File: config.mk
export PLATFORM = asap7
export DESIGN_NAME = cy_arb4_rr
export DESIGN_NICKNAME = d
export VERILOG_FILES = /design/src/rtl/cy_arb4_rr.sv
export SDC_FILE = /design/constraint.sdc
export NUM_CORES = 1
export LEC_CHECK = 0
export ABC_CLOCK_PERIOD_IN_PS = 180
export BUFFER_PORTS_ARGS = -buffer_cell BUFx2_ASAP7_75t_R
export CELL_PAD_IN_SITES_DETAIL_PLACEMENT = 0
export CELL_PAD_IN_SITES_GLOBAL_PLACEMENT = 1
export CORE_UTILIZATION = 40
export CORNER = BC
export CTS_CLUSTER_DIAMETER = 30
export DETAILED_ROUTE_END_ITERATION = 12
export GPL_ROUTABILITY_DRIVEN = 0
export PLACE_DENSITY_LB_ADDON = 0.1
export SLEW_MARGIN = 20
export SYNTH_ARGS = -nofsm -noshare
export SYNTH_HDL_FRONTEND = slang
export SYNTH_SLANG_ARGS = --single-unit
export TNS_END_PERCENT = 5
File: constraint.sdc
# times in ps, capacitances in fF
create_clock -name clock -period 180 [get_ports clock]
set_input_delay 18 -clock clock [delete_from_list [all_inputs] [get_ports clock]]
set_output_delay 18 -clock clock [all_outputs]
set_load 1 [all_outputs]
File: src/rtl/cy_arb4_rr.sv
// cy_arb4_rr: four-way round-robin arbiter with optional tenure cap.
// Drives a registered one-hot grant and the matching 4:1 mux select.
module cy_arb4_rr #(
  parameter int unsigned MAX_HOLD = 0
) (
  input  logic       clock,
  input  logic       reset_n,
  input  logic [3:0] req,
  output logic [3:0] grant,
  output logic [1:0] sel,
  output logic       busy,
  output logic       switch
);

  typedef enum logic {
    IDLE,
    OWNED
  } state_t;

  localparam logic [7:0] HOLD = 8'(MAX_HOLD);

  state_t     state;
  logic [1:0] ptr;
  logic [7:0] cnt;

  logic [3:0] cand;
  logic [7:0] dbl;
  logic [3:0] rot;
  logic [1:0] off;
  logic       hit;
  logic [1:0] pick;
  logic [3:0] pick_oh;
  logic       own;
  logic       expired;

  // The current owner never competes in its own handover.
  assign cand = req & ~grant;

  // Rotate candidates so the priority pointer lands on bit 0,
  // then take the first set bit.
  always_comb begin
    dbl = {cand, cand} >> ptr;
    rot = dbl[3:0];
    off = 2'd0;
    priority case (1'b1)
      rot[0]:  off = 2'd0;
      rot[1]:  off = 2'd1;
      rot[2]:  off = 2'd2;
      rot[3]:  off = 2'd3;
      default: off = 2'd0;
    endcase
  end

  assign hit     = |cand;
  assign pick    = ptr + off;
  assign pick_oh = 4'b0001 << pick;
  assign own     = req[sel];

  // An uncapped arbiter never forces a handover.
  generate
    if (MAX_HOLD == 0) begin : g_unl
      assign expired = 1'b0;
    end else begin : g_cap
      assign expired = (cnt >= HOLD);
    end
  endgenerate

  // Arbitration FSM; every output is a register.
  always_ff @(posedge clock or negedge reset_n) begin
    if (!reset_n) begin
      state  <= IDLE;
      grant  <= 4'b0000;
      sel    <= 2'b00;
      busy   <= 1'b0;
      switch <= 1'b0;
      ptr    <= 2'b00;
      cnt    <= 8'd0;
    end else begin
      switch <= 1'b0;
      unique case (state)
        IDLE: begin
          if (hit) begin
            grant  <= pick_oh;
            sel    <= pick;
            busy   <= 1'b1;
            switch <= 1'b1;
            cnt    <= 8'd1;
            ptr    <= pick + 2'd1;
            state  <= OWNED;
          end
        end
        OWNED: begin
          if (own && !expired) begin
            if (cnt != 8'hFF) cnt <= cnt + 8'd1;
          end else if (hit) begin
            grant  <= pick_oh;
            sel    <= pick;
            switch <= 1'b1;
            cnt    <= 8'd1;
            ptr    <= pick + 2'd1;
          end else if (own) begin
            cnt <= HOLD;
          end else begin
            grant <= 4'b0000;
            busy  <= 1'b0;
            state <= IDLE;
          end
        end
        default: state <= IDLE;
      endcase
    end
  end

  a_onehot: assert property (
    @(posedge clock) disable iff (!reset_n) $onehot0(grant));
  a_busy: assert property (
    @(posedge clock) disable iff (!reset_n) busy == |grant);
  a_sel: assert property (
    @(posedge clock) disable iff (!reset_n)
      busy |-> grant[sel]);

endmodule

# Word level (Yosys, flattened, before mapping)
# Index checks and enable logic that the tools add are counted.
# word_totals
regBits	11
input_bits	6
output_inout_bits	8
elab_cells	45
# classes
addsub	2
n_lt_le_gt_ge	1
eq_ne	3
shift	2
mux	25
bitwise	3
n_reduce_logical	3
# ops
operator	count
$mux 2	8
$mux 4	3
$pmux 2 s2	2
$pmux 4 s2	1
$shr 8x2->4	1
$mux 1	7
$ne 2x2->1 const B	3
$pmux 1 s2	3
$and 4x4->4	1
$not 4->4	1
$reduce_or 4->1	1
$shl 1x2->4 const A	1
$lt 2x3->1 const B	1
$reduce_and 3->1	1
$add 2x1->2 const B	1
$add 2x2->2	1
$bmux 1 s2	1
$reduce_and 2->1	1
$not 1->1	1

# Longest topological paths before layout
# Gate-level depths: netlist of run 1.
# depth
word_depth	12
depth_mapped	7
depth_no_buf	5

# Worst setup path before layout of run 1
# No wires, ideal clock.
# synth_timing
kind	register to register
start	register grant[1]
end	register ptr[1]
setup_ps	14.8
arrival_ps	176.2
t_required_ps	165.2
path_slack_ps	-11.0
stages_incl_launch_ff	7
path_buffers	1
period_less_slack_ps	191.0
path_cell_list	DFFASRHQNx1 > AO22x2 > OR3x1 > OA31x2 > BUFx6f > NAND2x1 > OA211x2
# synth_between
elab_chain_len	12
word_cells_on_any_way	13
cone_classes	2 x add/sub; 1 x shift; 7 x mux; 2 x bitwise; 1 x reduce/logical
# synth_rtl
element	line_no	rtl
start: declaration	9	output logic [3:0] grant,
start signal: assignment	83	grant <= pick_oh;
start signal: assignment	96	grant <= pick_oh;
$not 4->4 *	37	assign cand = req & ~grant;
$and 4x4->4 *	37	
$shr 8x2->4	42	dbl = {cand, cand} >> ptr;
$mux 2 (4 in a row)	45	priority case (1'b1)
$add 2x2->2	55	assign pick = ptr + off;
$add 2x1->2	88, 100	
$mux 2 *	82, 95	
$mux 2	93	if (own && !expired) begin
$pmux 2 s2 *	80	unique case (state)
end signal: assignment	88	ptr <= pick + 2'd1;
end signal: assignment	100	ptr <= pick + 2'd1;
end: declaration	23	logic [1:0] ptr;
# Every way passes the cells marked *; elsewhere a longest branch is shown, timed or not. The select of a mux whose other input is x is not followed.
# A chain may end at the register's enable or synchronous reset.

# Final worst setup path of run 1
# layout_timing
start	register sel[1]
end	register ptr[1]
# layout_between
elab_chain_len	3
# layout_rtl
element	line_no	rtl
start: declaration	10	output logic [1:0] sel,
start signal: assignment	84	sel <= pick;
start signal: assignment	97	sel <= pick;
$bmux 1 s2	57	assign own = req[sel];
$mux 1 (implied by the code)	57	
$ne 2x2->1 (no line)	n/a	
# Every way passes these cells. The select of a mux whose other input is x is not followed.

==> flow_metrics.py, run 1 <==
metrics = {
    "pwr": {
        "power.total_uw": 802,
        "seq_power_share": 0.237,
        "combPwrFrac": 0.643,
        "clockPowerShare": 0.119,
        "vdd_ir_drop_max_v": 0.0150,
        "p_per_area_nw_per_um2": 52000,
        "switching_share": 0.405,
        "p_leak_nw": 7.96,
        "power.switching_uw": 325,
        "p_int_uw": 477,
    },
    "global_routing": {
        "grt_pass1_vias": 853,
        "overflow": 0,
        "grt_max_degree": 12,
        "grt_usage": 0.0601,
        "grt_pass1_wl_um": 384,
    },
    "synthesis": {
        "synth_cell_types": 24,
        "synth.avg_cell_area_sq_um": 0.135,
        "yosysWarnings": 1,
        "seq_area_frac_synth": 0.367,
        "synth_cells": 84,
        "ys_ff_latch": 11,
        "synth_area_sq_um": 11.4,
    },
    "sta": {
        "max_slew.worst_pin.slew_ps": 48.9,
        "rsz0062_at_grt": "yes",
        "fin_crit_ps": 180,
        "period_share": 1.00,
        "setup_ws_ps": -0.398,
        "finalSetupViolCount": 1,
        "fmax_mhz": 5540,
        "slew_headroom": 0.847,
        "slew_violations": 0,
        "hold_viol": 0,
        "skew_ps": 1.57,
    },
    "layout": {
        "layout.nets": 127,
        "antennaDiodeCount": 0,
        "nFillCells": 162,
        "syn_to_final_growth_pct": 35.5,
        "utilization": 0.568,
        "drive_gt1_frac": 0.467,
    },
    "cts": {
        "clock-sinks": 11,
        "cts_root_buf": "BUFx2",
        "clock_path_buffers": 2,
        "cts_tree": "built",
        "postCtsSetupBuffers": 0,
        "clk_latency_ps": 30,
        "path_clk_slew_ps": 18,
        "htree_levels": 1,
        "cts_made_buffers": 3,
    },
    "die": {
        "die_h_um": 7.33,
        "core-area_sq_um": 27.1,
        "die-area_sq_um": 53.8,
        "die_w_um": 7.33,
        "start_util": 0.419,
        "core.rowCount": 19,
        "io_pins": 14,
    },
    "routing": {
        "via_count": 906,
        "wl_per_cell_um": 1.46,
        "dr_wl_m3_um": 107,
        "drt_iter0_markers": 8,
        "drt-m2-wl_um": 89,
        "drt-total-wl_um": 231,
        "via_per_inst": 5.73,
        "antenna_left": 0,
        "drc_errors": 0,
        "wl_m4_um": 23,
        "highest_layer": "M5",
        "drtPass1Iterations": 2,
    },
    "min_path": {
        "min_path_type": "in -> async",
    },
    "placed_design": {
        "place.detailed.hpwl_um": 190,
        "portBuffers": 13,
    },
    "setup_path": {
        "cp.required_ps": 199,
        "critical_path_arrival_ps": 200,
        "start_kind": "flop",
        "worstSetupPathType": "reg -> reg",
        "critical_path_peak_fanout": 8,
        "end_kind": "flop",
    },
    "run": {
        "drv_cap": 0,
    },
    "status": {
        "violations": "setup timing",
        "status": "finished with violations",
    },
}
[Yosys cell counts (all sizes together)]
cell | number | share of area
INV | 13 | 0.050
AO21 | 3 | 0.023
NAND3 | 3 | 0.042
AND2 | 4 | 0.031
AO221 | 2 | 0.026
AND3 | 1 | 0.0077
OA31 | 1 | 0.019
OA21 | 7 | 0.063
AO31 | 1 | 0.021
TIEHI | 1 | 0.0038
BUF | 5 | 0.046
OAI21 | 2 | 0.021
OR3 | 2 | 0.015
AOI21 | 3 | 0.031
OR2 | 1 | 0.0077
OAI22 | 3 | 0.038
NAND2 | 11 | 0.085
DFFASRHQN | 11 | 0.37
AND4 | 1 | 0.0090
AO22 | 1 | 0.013
OA211 | 7 | 0.072
AO32 | 1 | 0.010
[through the flow]
step           cell area (sq um)  hold WS [ps]  TNS [ps]  worst slack (ps)  instances
6_report                    15.4          8.91    -0.398            -0.398        158
5_1_grt                     15.4          9.08     -20.9             -4.76        158
4_1_cts                     15.3          9.06         0             0.939        158
3_5_place_dp                14.7          22.6         0              1.20        152
3_3_place_gp                14.7          22.6         0              2.94        152
2_1_floorplan               12.0          1.10     -2.04             -2.04         94
[what timing repair did]
| item | 4_1_cts | 5_1_grt |
|---|---|---|
| pin swaps | 3 | 6 |
| hold endpoints to repair | 11 | 0 |
| endpoints found under the setup margin | 2 | 7 |
| hold buffers | 2 | 0 |
| gates resized for setup | 0 | 2 |
[layer usage]
layer / global-route usage / vias to the layer above
M7: 0 / -
M5: 0.0305 / 0
M2: 0.131 / 491
M6: 0 / 0
M4: 0.0217 / 10
M1: - / 350
M3: 0.113 / 55
[sequential cells by signal, summed over array words and instances, names as in the netlist]
signal / cells
busy: 1
state: 1
switch: 1
ptr: 2
sel: 2
grant: 4
[cell families (layout without fill, tap and decap cells)]
group	count (synthesis)	after routing	synth area share
AO/OA/AOI/OAI	31	31	0.336
buffers and inverters	18	44	0.0962
flip-flops	11	11	0.367
other	1	11	0.00385
AND/OR/NAND/NOR	23	23	0.197
[cell usage in the layout, fill, tap and decap left out]
cell,instances
DFFASRHQNx1,11
OA31x2,1
OR3x1,2
TIEHIx1,11
BUFx2,18
OAI22x1,3
BUFx3,9
NAND2x1,9
AND3x1,1
BUFx12,1
OA211x2,7
NAND2x2,2
BUFx6f,3
AO22x2,1
NAND3x1,2
NAND3x2,1
AO32x1,1
INVx1,13
OA21x2,7
AND4x1,1
OAI21x1,2
AOI21x1,3
AND2x2,4
AO31x2,1
AO21x1,3
OR2x2,1
AO221x1,2
[final timing paths]
check | startpoint | to | slack [ps] | cells after the start
worst max-delay path | sel[1] | ptr[1] | -0.4 | 5
worst min-delay path | reset_n | sel[1] | 9 | 3
worst max register to register | sel[1] | ptr[1] | -0.4 | 5
worst min register to register | busy | busy | 51 | 2
max in group asynchronous | reset_n | grant[1] | 159 | 3
min in group clock | req[3] | state | 31 | 5
[layout make-up]
class                           count  area [sq um]  area share
Tap cell                           38          1.11      0.0719
Timing Repair Buffer               27          2.32       0.150
Clock buffer                        4         0.452      0.0293
Sequential cell                    11          4.17       0.271
Multi-Input combinational cell     54          6.31       0.410
Tie cell                           11         0.481      0.0312
Inverter                           13         0.569      0.0369
[power groups by stage]
stage          sequential [mW]  clock [mW]  combinational (mW)
3_3_place_gp             0.192           0               0.505
3_5_place_dp             0.193           0               0.506
2_1_floorplan            0.184           0               0.403
5_1_grt                  0.192       0.100               0.539
4_1_cts                  0.190      0.0966               0.508
6_report                 0.190      0.0958               0.516
[worst max-delay path, stage by stage, from the launching register on]
cell and delay [ps]:
DFFASRHQNx1 55, NAND2x1 15, OA211x2 24, OA31x2 34
OR2x2 21, OA211x2 19
Note: power is estimated with default switching activity, not from simulation.
==> inputs of run 2 (changes only) <==
--- a/config.mk
+++ b/config.mk
@@ -6,10 +6,10 @@
 export NUM_CORES = 1
 export LEC_CHECK = 0
 export ABC_CLOCK_PERIOD_IN_PS = 180
-export BUFFER_PORTS_ARGS = -buffer_cell BUFx2_ASAP7_75t_R
+export BUFFER_PORTS_ARGS = -buffer_cell BUFx4_ASAP7_75t_R
 export CELL_PAD_IN_SITES_DETAIL_PLACEMENT = 0
 export CELL_PAD_IN_SITES_GLOBAL_PLACEMENT = 1
-export CORE_UTILIZATION = 40
+export CORE_UTILIZATION = 25
 export CORNER = BC
 export CTS_CLUSTER_DIAMETER = 30
 export DETAILED_ROUTE_END_ITERATION = 12
==> flow_metrics.py, run 2 (synthesis gave the netlist of run 1 again) <==
metrics = {
    "status": {
        "status": "finished with violations",
        "violations": "setup timing",
    },
    "setup_path": {
        "slowest_stage": "DFFASRHQNx1",
        "critPathMaxStageDelay_ps": 55,
        "cp_common_cell": "OA211x2",
        "worstPathCellList": "NAND2x1, OA211x2, OA31x2, OR2x2, OA211x2",
        "critical_path_peak_fanout": 8,
        "crit_family": "compound AO/OA/AOI/OAI gates",
        "worstPathBufferInverterCount": 0,
        "worstSetupPathType": "reg -> reg",
        "cp.depth": 5,
        "start_kind": "flop",
        "end_kind": "flop",
        "cp.required_ps": 198,
        "critical_path_arrival_ps": 198,
        "reg2reg_depth": 5,
    },
    "pwr": {
        "vdd_ir_drop_max_v": 0.00703,
        "p_per_area_nw_per_um2": 52000,
        "power.total_uw": 863,
        "p_leak_nw": 8.78,
    },
    "cts": {
        "clock_path_buffers": 2,
        "clock-sinks": 11,
        "cts_made_buffers": 3,
        "clk_latency_ps": 32,
        "htree_levels": 1,
        "cts_root_buf": "BUFx2",
        "cts_tree": "built",
        "path_clk_slew_ps": 20,
    },
    "layout": {
        "drive_gt1_frac": 0.496,
        "antennaDiodeCount": 0,
        "syn_to_final_growth_pct": 45.9,
        "largest_register_ffs": 4,
        "layout.nets": 134,
        "biggestRegsByFlops": "grant (4), ptr (2), sel (2)",
        "final_common_cell": "BUFx3",
        "largest-register": "grant",
        "final_cell_mix": "BUFx3, INVx1, BUFx4",
    },
    "die": {
        "io_pins": 14,
        "die-area_sq_um": 76.5,
        "die_w_um": 8.74,
        "die_h_um": 8.74,
        "start_util": 0.262,
        "core-area_sq_um": 43.4,
        "core.rowCount": 24,
    },
    "global_routing": {
        "overflow": 0,
        "grt_pass1_vias": 887,
        "grt_max_degree": 12,
        "grt_pass1_wl_um": 437,
        "grt_usage": 0.0466,
    },
    "routing": {
        "wl_per_cell_um": 1.50,
        "drt-total-wl_um": 262,
        "antenna_left": 0,
        "drc_errors": 0,
        "via_per_inst": 5.23,
        "via_count": 916,
        "drtPass1Iterations": 2,
        "drt_iter0_markers": 14,
    },
    "sta": {
        "setup_tns_ps": -0.345,
        "skew_ps": 3.26,
        "max_slew.worst_pin.slew_ps": 38.4,
        "hold_viol": 0,
        "fmax_mhz": 5540,
        "fin_crit_ps": 180,
        "finalSetupViolCount": 1,
        "period_share": 1.00,
        "slew_violations": 0,
        "setup_ws_ps": -0.345,
        "rsz0062_at_grt": "yes",
        "slew_headroom": 0.880,
    },
    "placed_design": {
        "pre_cts_ws_ps": -1.90,
        "place.detailed.hpwl_um": 213,
        "portBuffers": 13,
    },
    "run": {
        "drv_cap": 0,
    },
    "min_path": {
        "min_path_type": "in -> async",
    },
}
## run 2: power by group
part | total, mW | internal [mW] | switching, mW
combinational | 0.581 | 0.320 | 0.261
sequential | 0.185 | 0.151 | 0.0346
clock | 0.0971 | 0.0597 | 0.0374
## run 2: final timing paths
check,end,slack [ps],from
worst max register to register,ptr[1],-0.3,sel[1]
worst min-delay path,busy,13,reset_n
min in group clock,state,36,req[2]
worst max-delay path,ptr[1],-0.3,sel[1]
worst min register to register,busy,50,busy
max in group asynchronous,grant[3],154,reset_n
## run 2: stage by stage
step | instances | utilization | area (sq um) | hold slack [ps]
2_1_floorplan | 94 | - | 12.0 | 1.10
3_3_place_gp | 168 | 0.366 | 15.9 | 27.6
3_5_place_dp | 168 | 0.366 | 15.9 | 27.6
4_1_cts | 175 | 0.382 | 16.6 | 14.5
5_1_grt | 175 | 0.382 | 16.6 | 14.3
6_report | 175 | 0.382 | 16.6 | 13.3
## run 2: layer usage
metal / global-route usage / share of wire / up-vias / wire length, um
M5: 0.0253 / 0.046 / 0 / 12
M7: 0 / 0 / - / 0
M3: 0.0792 / 0.42 / 43 / 111
M1: - / - / 364 / -
M4: 0.0134 / 0.061 / 8 / 16
M2: 0.112 / 0.47 / 501 / 122
M6: 0 / 0 / 0 / 0
## run 2: layout make-up
cell class,count,area [sq um]
Multi-Input combinational cell,54,6.27
Fill cell,232,26.8
Inverter,13,0.569
Clock buffer,4,0.452
Tie cell,11,0.481
Timing Repair Buffer,34,3.25
Sequential cell,11,4.17
Tap cell,48,1.40
## run 2: repair_timing
action | 4_1_cts | 5_1_grt
setup endpoints to repair | 5 | 5
gates cloned | 0 | 0
hold buffers | 2 | 0
hold endpoints to repair | 11 | 0
setup buffers | 1 | 0
pin swaps | 3 | 2
resized for setup | 1 | 0
## run 2: worst register-to-register path, stage by stage, from the launching register on
cell and delay, ps:
DFFASRHQNx1 55, NAND2x1 15, OA211x2 23, OA31x2 34, OR2x2 21, OA211x2 19
==> inputs of run 3 (changes only) <==
--- a/config.mk
+++ b/config.mk
@@ -9,7 +9,7 @@
 export BUFFER_PORTS_ARGS = -buffer_cell BUFx4_ASAP7_75t_R
 export CELL_PAD_IN_SITES_DETAIL_PLACEMENT = 0
 export CELL_PAD_IN_SITES_GLOBAL_PLACEMENT = 1
-export CORE_UTILIZATION = 25
+export CORE_UTILIZATION = 40
 export CORNER = BC
 export CTS_CLUSTER_DIAMETER = 30
 export DETAILED_ROUTE_END_ITERATION = 12
@@ -19,4 +19,4 @@
 export SYNTH_ARGS = -nofsm -noshare
 export SYNTH_HDL_FRONTEND = slang
 export SYNTH_SLANG_ARGS = --single-unit
-export TNS_END_PERCENT = 5
+export TNS_END_PERCENT = 30
==> flow_metrics.py, run 3 (synthesis gave the netlist of run 1 again) <==
metrics = {
    "min_path": {
        "min_path_type": "in -> async",
    },
    "setup_path": {
        "worstPathBufferInverterCount": 1,
        "cp.depth": 6,
        "cp_common_cell": "OA211x2",
        "start_kind": "flop",
        "slowest_stage": "DFFASRHQNx1",
        "critPathMaxStageDelay_ps": 46,
        "crit_family": "compound AO/OA/AOI/OAI gates",
        "end_kind": "flop",
        "critical_path_arrival_ps": 195,
        "cp.required_ps": 197,
        "critical_path_peak_fanout": 5,
        "reg2reg_depth": 6,
        "worstPathCellList": "BUFx3, AO32x1, NAND2x1, OA211x2, NAND3x2, OA211x2",
        "worstSetupPathType": "reg -> reg",
    },
    "pwr": {
        "p_leak_nw": 7.88,
        "switching_share": 0.410,
        "p_per_area_nw_per_um2": 50500,
        "vdd_ir_drop_max_v": 0.0167,
        "power.switching_uw": 319,
        "clockPowerShare": 0.079,
        "p_int_uw": 460,
        "combPwrFrac": 0.679,
        "seq_power_share": 0.242,
    },
    "sta": {
        "max_slew.worst_pin.slew_ps": 48.3,
        "rsz0062_at_grt": "yes",
        "slew_violations": 0,
        "skew_ps": 1.78,
        "hold_viol": 0,
        "slew_headroom": 0.849,
        "finalSetupViolCount": 0,
        "setup_ws_ps": 1.21,
        "fin_crit_ps": 179,
        "fmax_mhz": 5590,
        "period_share": 0.993,
    },
    "layout": {
        "multi_input_area_sq_um": 6.31,
        "largest-register": "grant",
        "utilization": 0.569,
        "drive_gt1_frac": 0.467,
        "nFillCells": 163,
        "final_cell_mix": "INVx1, BUFx4, BUFx3",
        "biggestRegsByFlops": "grant (4), ptr (2), sel (2)",
        "syn_to_final_growth_pct": 35.9,
        "antennaDiodeCount": 0,
        "register_area_sq_um": 4.17,
        "layout.nets": 127,
        "largest_register_ffs": 4,
    },
    "die": {
        "start_util": 0.419,
        "core-area_sq_um": 27.1,
        "io_pins": 14,
        "die_h_um": 7.33,
        "die_w_um": 7.33,
        "core.rowCount": 19,
        "die-area_sq_um": 53.8,
    },
    "placed_design": {
        "portBuffers": 13,
        "pre_cts_ws_ps": 1.25,
        "place.detailed.hpwl_um": 185,
    },
    "routing": {
        "via_per_inst": 5.69,
        "drc_errors": 0,
        "antenna_left": 0,
        "drt-total-wl_um": 228,
        "wl_per_cell_um": 1.44,
        "drt_iter0_markers": 15,
        "via_count": 899,
        "drtPass1Iterations": 2,
    },
    "global_routing": {
        "grt_max_degree": 12,
        "overflow": 0,
        "grt_pass1_vias": 826,
        "grt_usage": 0.0579,
        "grt_pass1_wl_um": 376,
    },
    "cts": {
        "cts_made_buffers": 3,
        "clock-sinks": 11,
        "cts_root_buf": "BUFx2",
        "clk_latency_ps": 30,
        "path_clk_slew_ps": 16,
        "clock_path_buffers": 2,
        "cts_tree": "built",
        "htree_levels": 1,
    },
    "status": {
        "status": "finished, final reports clean",
    },
    "run": {
        "drv_cap": 0,
    },
}
run 3: metal layers:
| layer | share of wire | wire length (um) | global-route usage |
|---|---|---|---|
| M7 | 0 | 0 | 0 |
| M6 | 0 | 0 | 0 |
| M5 | 0.039 | 9 | 0.0280 |
| M4 | 0.070 | 16 | 0.0201 |
| M3 | 0.46 | 106 | 0.107 |
| M2 | 0.42 | 96 | 0.132 |
run 3: path summary, 6_finish.rpt:
path                          start  endpoint  slack [ps]
setup / recovery           grant[2]    ptr[1]           1
hold / removal              reset_n    sel[0]          14
setup reg to reg           grant[2]    ptr[1]           1
hold reg to reg                busy      busy          49
max in group asynchronous   reset_n  grant[1]         154
min in group clock           req[3]     state          36
run 3: cell type report:
class	count	area share
Multi-Input combinational cell	54	0.408
Sequential cell	11	0.270
Timing Repair Buffer	27	0.163
Tap cell	38	0.0717
Inverter	13	0.0368
Tie cell	11	0.0311
Clock buffer	4	0.0189
run 3: timing repair:
action	4_1_cts	5_1_grt
hold buffers	2	0
gates resized for setup	0	1
pin swaps	3	7
endpoints found under the setup margin	2	5
setup buffers	1	1
endpoints found under the hold margin	11	0
run 3: through the flow:
stage	cell area (sq um)	power [mW]	hold slack, ps	std cells	TNS (ps)
final	15.5	0.780	14.3	158	0
after CTS	15.3	0.776	15.0	157	0
after floorplan	12.0	0.586	1.10	94	-2.04
after global routing	15.5	0.810	16.1	158	-3.45
after global placement	14.8	0.703	27.5	150	0
after detailed placement	14.8	0.704	27.5	150	0
run 3: power by group through the flow:
stage	logic, mW	clock network [mW]	registers [mW]
global route	0.553	0.0653	0.192
CTS	0.524	0.0629	0.189
detailed placement	0.513	0	0.191
floorplan	0.403	0	0.184
global placement	0.512	0	0.192
finish	0.529	0.0614	0.189
run 3: worst min-delay path, stage by stage:
cell	delay, ps
BUFx2	10
BUFx4	16
BUFx2	24
